**src/rtl/fwd_hazard_ctrl.sv**
```systemverilog
// fwd_hazard_ctrl: EX-stage operand forwarding plus load-use / multiply hazard control
// for the 5-stage pipeline. Sits beside the ID/EX register.
// Optional statistics counters are built when FWD_HAZARD_STATS_EN is defined.
module fwd_hazard_ctrl #(
    parameter int DATA_W  = 32,
    parameter int REG_AW  = 5,
    parameter int NUM_SRC = 2,
    parameter int MUL_LAT = 3
) (
    input  logic                        i_clk,
    input  logic                        i_reset,
    input  logic [NUM_SRC*REG_AW-1:0]   i_id_src,
    input  logic [NUM_SRC-1:0]          i_id_src_used,
    input  logic [NUM_SRC*REG_AW-1:0]   i_ex_src,
    input  logic [NUM_SRC*DATA_W-1:0]   i_ex_rf_data,
    input  logic                        i_ex_valid,
    input  logic [REG_AW-1:0]           i_ex_dst,
    input  logic                        i_ex_wen,
    input  logic                        i_ex_is_load,
    input  logic                        i_ex_is_mul,
    input  logic [REG_AW-1:0]           i_mem_dst,
    input  logic                        i_mem_wen,
    input  logic                        i_mem_is_load,
    input  logic [DATA_W-1:0]           i_mem_result,
    input  logic [REG_AW-1:0]           i_wb_dst,
    input  logic                        i_wb_wen,
    input  logic [DATA_W-1:0]           i_wb_data,
    input  logic                        i_pipe_flush,
    output logic [NUM_SRC*DATA_W-1:0]   o_fwd_data,
    output logic [NUM_SRC*2-1:0]        o_fwd_sel,
    output logic                        o_stall_if,
    output logic                        o_stall_id,
    output logic                        o_stall_ex,
    output logic                        o_bubble_ex,
    output logic                        o_mul_busy
`ifdef FWD_HAZARD_STATS_EN
    ,
    output logic [31:0]                 o_stat_fwd_mem,
    output logic [31:0]                 o_stat_fwd_wb,
    output logic [31:0]                 o_stat_loaduse,
    output logic [31:0]                 o_stat_mulstall
`endif
);

    typedef enum logic [1:0] {
        S_IDLE     = 2'd0,
        S_MUL_BUSY = 2'd1,
        S_MUL_DONE = 2'd2
    } state_t;

    localparam int CNT_W = $clog2(MUL_LAT + 1);
    // Busy phase lasts MUL_LAT-1 cycles; the done cycle supplies the last EX cycle.
    localparam logic [CNT_W-1:0] CNT_LOAD  = (MUL_LAT > 1) ? CNT_W'(MUL_LAT - 2) : '0;
    localparam bit               MUL_MULTI = (MUL_LAT > 1);

    localparam logic [1:0] SEL_RF  = 2'b00;
    localparam logic [1:0] SEL_WB  = 2'b01;
    localparam logic [1:0] SEL_MEM = 2'b10;

    state_t             r_state;
    logic [CNT_W-1:0]   r_cnt;

    logic [NUM_SRC-1:0] w_hit_mem;
    logic [NUM_SRC-1:0] w_hit_wb;
    logic [NUM_SRC-1:0] w_lu_hit;
    logic               w_busy;
    logic               w_kill;
    logic               w_lu;

    // Per-source forwarding muxes and load-use address compares.
    for (genvar g = 0; g < NUM_SRC; g++) begin : g_src
        logic [REG_AW-1:0] w_addr;
        logic [REG_AW-1:0] w_id_addr;

        assign w_addr    = i_ex_src[g*REG_AW +: REG_AW];
        assign w_id_addr = i_id_src[g*REG_AW +: REG_AW];

        // A load in MEM is never a forwarding source: its data is not ready yet.
        assign w_hit_mem[g] = i_mem_wen & ~i_mem_is_load & (i_mem_dst != '0) & (i_mem_dst == w_addr);
        assign w_hit_wb[g]  = i_wb_wen & (i_wb_dst != '0) & (i_wb_dst == w_addr);
        assign w_lu_hit[g]  = i_id_src_used[g] & (w_id_addr == i_ex_dst);

        // Operand select with MEM > WB > regfile priority.
        always_comb begin
            o_fwd_sel[g*2 +: 2]           = SEL_RF;
            o_fwd_data[g*DATA_W +: DATA_W] = i_ex_rf_data[g*DATA_W +: DATA_W];
            if (w_hit_mem[g]) begin
                o_fwd_sel[g*2 +: 2]           = SEL_MEM;
                o_fwd_data[g*DATA_W +: DATA_W] = i_mem_result;
            end else if (w_hit_wb[g]) begin
                o_fwd_sel[g*2 +: 2]           = SEL_WB;
                o_fwd_data[g*DATA_W +: DATA_W] = i_wb_data;
            end
        end
    end

    // Stall/bubble decode: busy stall from state, load-use from EX/ID compare; reset and flush mask all.
    always_comb begin
        w_kill      = i_reset | i_pipe_flush;
        w_busy      = (r_state == S_MUL_BUSY);
        // A combined load+mul is treated as a multiply, so it never raises load-use.
        w_lu        = ~w_busy & i_ex_valid & i_ex_wen & i_ex_is_load & ~i_ex_is_mul &
                      (i_ex_dst != '0) & (|w_lu_hit);
        o_stall_ex  = w_busy & ~w_kill;
        o_bubble_ex = w_lu & ~w_kill;
        o_stall_if  = o_stall_ex | o_bubble_ex;
        o_stall_id  = o_stall_ex | o_bubble_ex;
        o_mul_busy  = w_busy;
    end

    // Multiply stall FSM with latency counter; flush and reset abort to IDLE.
    always_ff @(posedge i_clk) begin
        if (i_reset || i_pipe_flush) begin
            r_state <= S_IDLE;
            r_cnt   <= '0;
        end else begin
            case (r_state)
                S_IDLE: begin
                    if (MUL_MULTI && i_ex_valid && i_ex_is_mul) begin
                        r_state <= S_MUL_BUSY;
                        r_cnt   <= CNT_LOAD;
                    end
                end
                S_MUL_BUSY: begin
                    if (r_cnt == '0) begin
                        r_state <= S_MUL_DONE;
                    end else begin
                        r_cnt <= r_cnt - 1'b1;
                    end
                end
                // The multiply leaves EX this cycle; ex_is_mul still shows it, so no restart here.
                S_MUL_DONE: begin
                    r_state <= S_IDLE;
                end
                default: begin
                    r_state <= S_IDLE;
                    r_cnt   <= '0;
                end
            endcase
        end
    end

`ifdef FWD_HAZARD_STATS_EN
    logic [31:0] r_stat_fwd_mem;
    logic [31:0] r_stat_fwd_wb;
    logic [31:0] r_stat_loaduse;
    logic [31:0] r_stat_mulstall;

    // Saturating event counters for performance analysis.
    always_ff @(posedge i_clk) begin
        if (i_reset) begin
            r_stat_fwd_mem  <= '0;
            r_stat_fwd_wb   <= '0;
            r_stat_loaduse  <= '0;
            r_stat_mulstall <= '0;
        end else begin
            if (i_ex_valid && (|w_hit_mem) && (r_stat_fwd_mem != '1))
                r_stat_fwd_mem <= r_stat_fwd_mem + 32'd1;
            if (i_ex_valid && (|(w_hit_wb & ~w_hit_mem)) && (r_stat_fwd_wb != '1))
                r_stat_fwd_wb <= r_stat_fwd_wb + 32'd1;
            if (o_bubble_ex && (r_stat_loaduse != '1))
                r_stat_loaduse <= r_stat_loaduse + 32'd1;
            if (w_busy && (r_stat_mulstall != '1))
                r_stat_mulstall <= r_stat_mulstall + 32'd1;
        end
    end

    assign o_stat_fwd_mem  = r_stat_fwd_mem;
    assign o_stat_fwd_wb   = r_stat_fwd_wb;
    assign o_stat_loaduse  = r_stat_loaduse;
    assign o_stat_mulstall = r_stat_mulstall;
`endif

endmodule

```
**config.mk**
```make
export PLATFORM = ihp-sg13g2
export DESIGN_NAME = fwd_hazard_ctrl
export DESIGN_NICKNAME = d
export VERILOG_FILES = /design/src/rtl/fwd_hazard_ctrl.sv
export SDC_FILE = /design/constraint.sdc
export NUM_CORES = 1
export LEC_CHECK = 0
export ABC_AREA = 1
export BUFFER_PORTS_ARGS = -buffer_cell sg13g2_buf_2
export CAP_MARGIN = 25
export CORE_MARGIN = 20
export CORE_UTILIZATION = 47
export CTS_CLUSTER_SIZE = 5
export DETAILED_ROUTE_END_ITERATION = 16
export PLACE_DENSITY = 0.89
export SYNTH_ARGS = -nofsm -noshare
export SYNTH_HDL_FRONTEND = slang
export SYNTH_SLANG_ARGS = --single-unit
export TNS_END_PERCENT = 1
```
**constraint.sdc**
```tcl
create_clock -name i_clk -period 2.4 [get_ports i_clk]
set_input_delay 0.24 -clock i_clk [delete_from_list [all_inputs] [get_ports i_clk]]
set_output_delay 0.24 -clock i_clk [all_outputs]
set_load 0.1 [all_outputs]
```
### Word level (Yosys, flattened, before mapping)

Index checks and enable logic that the tools add are counted.

* register bits: 4
* latch bits: 0
* memory bits (writable): 0
* bits in read-only memories: 0
* input port bits: 175
* output and inout port bits: 73
* logic and storage cells: 61
* memories: 0

* $add $sub $neg: 1
* $mul: 0
* div/mod/pow operators: 0
* magnitude comparators: 0
* eq/ne operators: 11
* shift operators: 0
* muxes and demuxes: 13
* bitwise operators: 24
* reduce and logical (&&, ||, !) cells: 10

Operator list (number)
* $mux W32: 4
* $eq A5 B5 Y1: 6
* $and A1 B1 Y1: 17
* $reduce_bool A5 Y1: 3
* $mux W2: 5
* $pmux W2 S3: 1
* $not A1 Y1: 5
* $logic_not A2 Y1: 2
* $ne A2 B2 Y1 const B: 2
* $pmux W2 S2: 1
* $reduce_and A3 Y1: 1
* $eq A2 B1 Y1 const B: 1
* $eq A2 B2 Y1 const B: 1
* $mux W1: 2
* $ne A2 B1 Y1 const B: 1
* $or A1 B1 Y1: 2
* $reduce_and A2 Y1: 1
* $reduce_or A2 Y1: 1
* $sub A2 B1 Y2 const B: 1
* $logic_and A1 B1 Y1: 1
* $logic_or A1 B1 Y1: 1

### Longest topological paths before layout

Gate-level depths: netlist of the first run.

* depth after elaboration: 10
* depth in mapped cells: 9
* depth with buffers taken out: 7

### Least setup slack after synthesis of the first run

No wires, ideal clock.

* path kind: flip-flop to output port
* start: reg r_state[0]
* end: out o_stall_if
* data arrival time: 2.590 ns
* data required time: 2.160 ns
* slack: -0.430 ns
* stages on the path, launching flop included: 8
* buffers on the path: 1
* cells stage by stage: dfrbpq_1 -> inv_1 -> nor2_1 -> inv_1 -> nor2_1 -> inv_1 -> nand2_1 -> buf_1

* elaborated cells between the ends (all ways): 11
* those cells by class: eq/ne (1); bitwise (10)

RTL lines
* from (decl): line 60 `state_t r_state;`
* from (signal assigned): line 114 `r_state <= S_IDLE;`
* from (signal assigned): line 120 `r_state <= S_MUL_BUSY;`
* from (signal assigned): line 126 `r_state <= S_MUL_DONE;`
* $eq A2 B1 Y1: line 100 `w_busy = (r_state == S_MUL_BUSY);`
* via o_mul_busy: line 35 `output logic o_mul_busy`
* $and A1 B1 Y1: line 104 `o_stall_ex = w_busy & ~w_kill;`
* via o_stall_ex: line 33 `output logic o_stall_ex,`
* $or A1 B1 Y1
* to (decl): line 31 `output logic o_stall_if,`

The timed path passes the listed nets, and every way through them passes these cells.

### Worst setup path in the final report of the first run

* start: in i_wb_dst[1]
* end: out o_fwd_data[18]

* cells in the longest elaborated chain, start to end: 5
* elaborated cells between the ends (all ways): 6
* those cells by class: eq/ne (1); mux (2); bitwise (2); reduce/logical (1)

RTL lines
* from (decl): line 25 `input logic [REG_AW-1:0] i_wb_dst,`
* $reduce_bool A5 Y1: line 80 `assign w_hit_wb[g] = i_wb_wen & (i_wb_dst != '0) & (i_wb_dst == w_addr);`
* $and A1 B1 Y1: line 80
* $and A1 B1 Y1 (*): line 80
* $mux W32 (*): line 90 `end else if (w_hit_wb[g]) begin`
* $mux W32 (*): line 87 `if (w_hit_mem[g]) begin`
* to (decl): line 29 `output logic [NUM_SRC*DATA_W-1:0] o_fwd_data,`

Every way passes the cells marked *; elsewhere a longest branch is shown, timed or not.

==> impl_metrics.yaml, run 1 <==
clock_network:
  cts_inserted_buffers: 3
  numClockSinks: 4
  cts_tree: "done"
  clk_pin_slew_ps: 30
  hold_buffers: 0
  clock_latency_ps: 160
  clockBufferDepth: 2
  ctsHtreeMaxLevel: 1
  postCtsSetupBuffers: 0
  cts_root_buf: "buf_4"
  cts_resized: 0
finish:
  multiInputGateArea_sq_um: 3550
  layout-drive-gt1-share_pct: 33.7
  final_common_cell: "buf_2"
  syn2layout_area_growth_pct: 76.3
  diodes: 0
  fin_nets: 1003
  regArea_sq_um: 196
  finish.instance_area_sq_um: 8430
  most-common-layout-cells: "205 x buf_2, 186 x nand2_1, 134 x nand3_1"
  fill_cells: 296
power_and_ir_drop:
  peakVddDrop_mv: 3.14
  p_leak_nw: 179
  finalPower_mw: 0.937
  power_density_nw_per_um2: 111
route:
  metal2_length_mm: 11.2
  drt_wl_total_mm: 22.6
  wl_metal3_mm: 9.10
  wl_metal4_mm: 2.30
  vias: 4743
  drt_iter0_drc: 625
  avgRoutedWirePerCell_microns: 27.4
  drcViolationCount: 0
  drt_pass1_iterations: 5
  vias_per_cell: 5.74
  ant_nets: 0
min_path:
  hp-class: "reg2reg"
  min_path_cells: 2
flow_run:
  drv_cap: 0
timing:
  fmax_ghz: 0.529
  clock_skew_ps: 0.956
  slew_headroom_pct: 90.3
  drv_fanout: 0
  hold_viol: 0
  setup_viol: 0
  fin_crit_sh_pct: 78.7
  layout_setup_ws_ps: 511
  max_slew.worst_pin.slew_ps: 242
  finalMaxSlewViolations: 0
  rsz0062_at_grt: "no"
  min_period_ps: 1890
  fin_tns_setup_ps: 0
synth:
  ys_seq_area_share_pct: 4.10
  synthesis.area_sq_um: 4780
  syn_inst: 562
  synth_seq_cells: 4
  ys_types: 23
  syn-mean-instance-area_sq_um: 8.50
  yosys_warnings: 1
place:
  place_hpwl_mm: 19.7
  globalplace.congestion: 0.638
  dpl_cell_area_sq_um: 8380
  placement.io_buffers: 247
  pre_cts_slack_ps: 555
setup_path:
  cp.arrival_ps: 1650
  startpoint_type: "input port"
  crit_type: "in2out"
  critical_path.max_fanout: 8
  crit_required_ps: 2160
  cp-end-kind: "primary output"
  reg2reg_depth: 6
grt:
  grt_pass1_vias: 4532
  antenna_found_initial: 0
  grt_pass1_wl_mm: 33.1
  grt_max_degree: 9
  grt_use_total_pct: 15.0
  overflow: 0
floorplan:
  io_pins: 248
  die_x_microns: 141
  start_util_pct: 50.4
  dieArea_sq_um: 19800
  rows: 25
  nWellTaps: 0
  core-area_sq_um: 9480
  die_h_microns: 141
outcome:
  status: "completed"
-- final timing paths --
check	from	to	slack (ps)
setup reg to reg	r_state[0]$_SDFFE_PP0P_	r_cnt[1]$_SDFFE_PP0P_	1620
setup / recovery	i_wb_dst[1]	o_fwd_data[18]	510
hold reg to reg	r_cnt[1]$_SDFFE_PP0P_	r_cnt[1]$_SDFFE_PP0P_	340
hold / removal	r_cnt[1]$_SDFFE_PP0P_	r_cnt[1]$_SDFFE_PP0P_	340
-- registers in the layout, summed over array words and instances (netlist names) --
name / flops
r_state: 2
r_cnt: 2
-- metrics by stage --
step	instances	utilization, %	hold slack [ps]
global placement	823	88.4	280
detailed placement	823	88.4	322
floorplan	565	-	264
global route	826	88.9	347
finish	826	88.9	337
CTS	826	88.9	326
-- cell usage after synthesis --
cell type	instances	area, sq um
nand2_1	186	1350
nand3_1	134	1220
inv_1	109	593
buf_2	25	227
nand2_2	21	229
nor2_1	14	102
xnor2_1	14	203
xor2_1	11	160
nor3_1	8	72.6
buf_4	6	87.1
nor2b_1	6	54.4
a21oi_1	4	36.3
buf_8	4	94.3
dfrbpq_1	4	196
o21ai_1	4	36.3
nand2b_1	3	27.2
inv_4	2	21.8
nor4_1	2	21.8
a21oi_2	1	14.5
buf_1	1	7.26
nand4_1	1	10.9
nor2b_2	1	12.7
tiehi	1	7.26
-- worst max-delay path: stages --
cell and delay (ps):
buf_2 80, xnor2_1 110, nand3_1 100, nor2b_1 210, buf_1 240, buf_1 210, nand3_1 100, nand3_1 70
nand2_1 90, buf_2 220
-- per-layer routing --
metal | track usage (%) | vias up | part of all wire [%]
Metal1 | - | 2231 | -
Metal2 | 39.9 | 2102 | 49
Metal3 | 20.9 | 403 | 40
Metal4 | 2.14 | 7 | 10
Metal5 | 0 | - | 0.16
-- logic make-up after synthesis --
family / Yosys count / share of synthesized area [%]
AO/OA/AOI/OAI: 9 / 1.82
XOR/XNOR: 25 / 7.59
buffers and inverters: 147 / 21.6
flip-flops: 4 / 4.10
other: 1 / 0.152
AND/OR/NAND/NOR: 376 / 64.8
-- where the power goes --
group	internal (mW)	total, mW	switching [mW]
logic	0.312	0.777	0.464
clock network	0.0454	0.0671	0.0216
registers	0.0922	0.0931	0.000849
-- cell type report --
type / instances / share of cell area, %
flip-flops and latches: 4 / 2.33
tie cells: 4 / 0.344
multi-input cells: 410 / 42.2
inverters: 111 / 7.30
repair buffers: 294 / 47.4
clock buffers: 3 / 0.517
Note: power is estimated with default switching activity, not from simulation.
==> run 2, diff against run 1 <==
CORE_UTILIZATION = 40   (was 47)
PLACE_DENSITY = 0.81   (was 0.89)
clock period = 1.7 ns   (was 2.4 ns; I/O delays follow)
==> impl_metrics.yaml, run 2 (synthesis gave the netlist of run 1 again) <==
route:
  avgRoutedWirePerCell_microns: 27.3
  vias_per_cell: 5.62
  drt_pass1_iterations: 5
  drcViolationCount: 0
  drt_iter0_drc: 477
  drt_wl_total_mm: 22.9
  vias: 4717
  ant_nets: 0
finish:
  diodes: 0
  final_common_cell: "buf_2"
  reg_top3: "r_cnt: 2 flops, r_state: 2 flops"
  finish.instance_area_sq_um: 9650
  fill_cells: 442
  fin_nets: 1017
  most-common-layout-cells: "193 x buf_2, 184 x nand2_1, 134 x nand3_1"
  syn2layout_area_growth_pct: 102
  layout-drive-gt1-share_pct: 35.5
floorplan:
  core-area_sq_um: 11500
  dieArea_sq_um: 22300
  die_h_microns: 149
  rows: 28
  die_x_microns: 149
  start_util_pct: 41.4
  nWellTaps: 0
  io_pins: 248
min_path:
  hp-class: "in2reg"
outcome:
  status: "completed"
place:
  place_hpwl_mm: 20.5
  placement.io_buffers: 247
  dpl_cell_area_sq_um: 9550
  globalplace.congestion: 0.624
timing:
  min_period_ps: 1600
  finalMaxSlewViolations: 0
  rsz0062_at_grt: "yes"
  clock_skew_ps: 2.17
  setup_viol: 0
  max_slew.worst_pin.slew_ps: 221
  fin_tns_setup_ps: 0
  fmax_ghz: 0.625
  hold_viol: 0
  fin_crit_sh_pct: 94.1
  slew_headroom_pct: 91.2
  drv_fanout: 0
grt:
  overflow: 0
  antenna_found_initial: 0
  grt_max_degree: 9
  grt_pass1_wl_mm: 33.2
  grt_pass1_vias: 4488
  grt_use_total_pct: 13.3
power_and_ir_drop:
  p_leak_nw: 255
  power_density_nw_per_um2: 154
  peakVddDrop_mv: 2.82
clock_network:
  clock_latency_ps: 160
  hold_buffers: 0
  cts_inserted_buffers: 3
  cts_root_buf: "buf_4"
  ctsHtreeMaxLevel: 1
  clk_pin_slew_ps: 30
  clockBufferDepth: 2
  numClockSinks: 4
  cts_tree: "done"
setup_path:
  critical_path.max_fanout: 8
  crit_required_ps: 1530
  startpoint_type: "input port"
  crit_type: "in2out"
  cp-end-kind: "primary output"
  cp.arrival_ps: 1430
  r2r_slack_ps: 920
flow_run:
  drv_cap: 0
run 2: changes by cell type in the layout (fill, tap and decap cells not counted):
cell     previous run  this run
nor3_2              0         1
buf_2             205       193
nand2_2            21        23
nand2_1           186       184
buf_16             36        68
buf_1              46        44
buf_8               7         0
inv_1             109       108
buf_4               3         6
inv_2               0         1
nor3_1              8         7
run 2: through the flow:
step	power (mW)	utilization [%]	setup slack (ps)	hold slack, ps	instances
2_1_floorplan	0.702	-	7.67	264	565
3_3_place_gp	1.35	82.8	185	278	832
3_5_place_dp	1.38	82.8	26.3	301	833
4_1_cts	1.48	83.2	23.2	289	836
5_1_grt	1.53	83.7	-7.10	312	840
6_report	1.48	83.7	99.6	296	840
run 2: per-layer routing:
layer / GRT usage, % / vias up / routed length, microns
Metal3: 20.1 / 347 / 9950
Metal1: - / 2259 / -
Metal2: 34.2 / 2107 / 11000
Metal5: 0 / - / 22
Metal4: 0.885 / 4 / 1960
run 2: repair_timing:
action	in CTS	in global routing
setup buffers	0	4
hold endpoints to repair	0	0
gates resized for setup	0	7
endpoints found under the setup margin	0	27
run 2: area by class of cell:
cell class                 instances  area, sq um  share of cell area [%]
tie                                4         29.0                   0.301
multi-input combinational        410         3570                    37.0
sequential                         4          196                    2.03
clock buffer                       3         43.5                   0.451
timing repair buffer             308         5200                    53.9
inverter                         111          617                    6.39
run 2: where the power goes:
part / internal (mW) / switching, mW
logic: 0.583 / 0.679
registers: 0.130 / 0.000960
clock network: 0.0640 / 0.0271
run 2: critical path: stages:
cell and delay [ps]:
buf_2 90, nor3_2 60, a21oi_2 130, buf_1 190, buf_2 160, buf_1 180
nand3_1 130, nand3_1 70, nand2_1 120, buf_16 120
run 2: path summary, 6_finish.rpt:
kind         cells after the start                     to                    start
max reg2reg                      6  r_cnt[1]$_SDFFE_PP0P_  r_state[0]$_SDFFE_PP0P_
min                              4  r_cnt[0]$_SDFFE_PP0P_                  i_reset
min reg2reg                      2  r_cnt[1]$_SDFFE_PP0P_    r_cnt[1]$_SDFFE_PP0P_
max                             10         o_fwd_data[52]              i_wb_dst[1]
==> run 3, diff against run 2 <==
ABC_AREA = not set   (was 1)
BUFFER_PORTS_ARGS = not set   (was -buffer_cell sg13g2_buf_2)
CORE_UTILIZATION = 60   (was 40)
DONT_BUFFER_PORTS = 1   (was not set)
PLACE_DENSITY = 0.78   (was 0.81)
==> impl_metrics.yaml, run 3 <==
synth:
  synth_most_common_cell: "a22oi_1"
  syn-mean-instance-area_sq_um: 10.2
  syn_inst: 546
  ys.flop_type: "dfrbpq_1"
  synth_top_area_share_pct: 25.2
  yosys_warnings: 1
  synth_seq_cells: 4
  synthesis.area_sq_um: 5560
  yosysTopAreaCell: "a22oi_1"
  synth.area.top_cells: "a22oi_1 25%, a21o_1 15%, nor4_1 13%"
  ys_seq_area_share_pct: 3.53
  synth_common_cells: "129 x a22oi_1, 102 x inv_1, 67 x nor4_1"
  ys_types: 27
finish:
  syn2layout_area_growth_pct: 29.6
  reg_top3: "r_cnt: 2 flops, r_state: 2 flops"
  most-common-layout-cells: "129 x a22oi_1, 102 x inv_1, 86 x buf_1"
  diodes: 0
  layout-drive-gt1-share_pct: 14.6
  fin_nets: 828
  final_common_cell: "a22oi_1"
  fill_cells: 335
setup_path:
  critical_path.max_fanout: 8
  crit_required_ps: 1530
  cp.arrival_ps: 1470
  cp-end-kind: "primary output"
  crit_type: "in2out"
  r2r_end: "r_state[1]$_SDFFE_PP0P_"
  r2r_start: "r_state[0]$_SDFFE_PP0P_"
  r2r_slack_ps: 930
  reg2reg_depth: 4
  startpoint_type: "input port"
power_and_ir_drop:
  p_leak_nw: 164
  power_density_nw_per_um2: 175
  peakVddDrop_mv: 1.84
route:
  drt_pass1_iterations: 5
  metal2_length_mm: 10.3
  vias_per_cell: 7.64
  drt_iter0_drc: 838
  wl_metal3_mm: 9.41
  ant_nets: 0
  vias: 4974
  wl_metal4_mm: 2.99
  drt_wl_total_mm: 22.8
  avgRoutedWirePerCell_microns: 35.0
  drcViolationCount: 0
timing:
  min_period_ps: 1640
  layout_setup_ws_ps: 58.3
  fmax_ghz: 0.609
  hold_viol: 0
  clock_skew_ps: 1.23
  finalMaxSlewViolations: 0
  hold_slack_ps: 165
  drv_fanout: 0
  setup_viol: 0
  max_slew.worst_pin.slew_ps: 421
  fin_crit_sh_pct: 96.6
  rsz0062_at_grt: "no"
  slew_headroom_pct: 83.2
place:
  globalplace.congestion: 0.634
  place_hpwl_mm: 19.8
  placement.io_buffers: 0
  pre_cts_slack_ps: 135
floorplan:
  io_pins: 248
  die_h_microns: 136
  die_x_microns: 136
  start_util_pct: 63.8
  nWellTaps: 0
  rows: 24
  dieArea_sq_um: 18600
  core-area_sq_um: 8710
grt:
  grt_use_total_pct: 15.9
  antenna_found_initial: 0
  grt_pass1_wl_mm: 32.7
  grt_use_metal3_pct: 22.4
  overflow: 0
  grt_pass1_vias: 4525
  grt_max_degree: 34
  gr-usage-metal2_pct: 41.0
  grt_busiest_layer: "Metal2"
  grtUsagemetal4_pct: 2.83
outcome:
  status: "completed"
clock_network:
  numClockSinks: 4
  cts_inserted_buffers: 3
  clockBufferDepth: 2
  ctsHtreeMaxLevel: 1
  cts_resized: 0
  cts_root_buf: "buf_4"
  hold_buffers: 0
  clock_latency_ps: 150
  cts_tree: "done"
  postCtsSetupBuffers: 0
  clk_pin_slew_ps: 30
min_path:
  worstHoldStart: "i_pipe_flush"
  hp-class: "in2reg"
  min_path_cells: 2
  hold_path_end: "r_cnt[0]$_SDFFE_PP0P_"
flow_run:
  drv_cap: 0
[run 3: layer usage]
| metal | part of all wire [%] | vias to the layer above |
|---|---|---|
| Metal5 | 0.50 | - |
| Metal4 | 13 | 20 |
| Metal3 | 41 | 535 |
| Metal2 | 45 | 2238 |
| Metal1 | - | 2181 |
[run 3: worst max-delay path by stage]
stage	end	slack, ps	startpoint	cells after the start
2_1_floorplan	o_stall_if	-120	i_id_src[1]	5
3_3_place_gp	o_fwd_data[13]	210	i_ex_src[1]	7
3_5_place_dp	o_fwd_data[12]	130	i_mem_dst[4]	8
4_1_cts	o_fwd_data[4]	130	i_mem_dst[3]	8
5_1_grt	o_fwd_data[4]	20	i_mem_dst[3]	8
6_report	o_fwd_data[4]	60	i_mem_dst[4]	8
[run 3: cells by family after synthesis]
family / count (synthesis) / synth area share (%)
DFF: 4 / 3.53
other: 1 / 0.131
AOI/OAI and AO/OA: 204 / 42.0
buffers and inverters: 175 / 23.0
and+or+nand+nor: 136 / 24.5
xor gates and xnor gates: 26 / 6.80
[run 3: layout make-up]
class	count	area [sq um]	area share (%)
tie cells	4	29.0	0.403
multi-input cells	366	4080	56.7
repair buffers	172	2300	31.9
inverters	102	555	7.71
clock buffers	3	43.5	0.605
flip-flops and latches	4	196	2.72
[run 3: critical path, stage by stage]
cell and delay [ps]:
nor4_1 250, a221oi_1 190, buf_2 150, buf_2 130, buf_1 180, a22oi_1 140, a22oi_1 130, buf_8 140
[run 3: power breakdown]
part,switching (mW),internal [mW]
clock network,0.0271,0.0640
registers,0.00132,0.130
logic,0.705,0.333
[run 3: per-stage QoR]
stage / utilization, % / power, mW / TNS (ps) / instances / area (sq um)
after global placement: 82.1 / 1.11 / 0 / 648 / 7150
after global routing: 82.6 / 1.31 / 0 / 651 / 7200
after CTS: 82.6 / 1.24 / 0 / 651 / 7200
after floorplan: - / 0.834 / -542 / 549 / 5600
after detailed placement: 82.1 / 1.15 / 0 / 648 / 7150
final: 82.6 / 1.26 / 0 / 651 / 7200
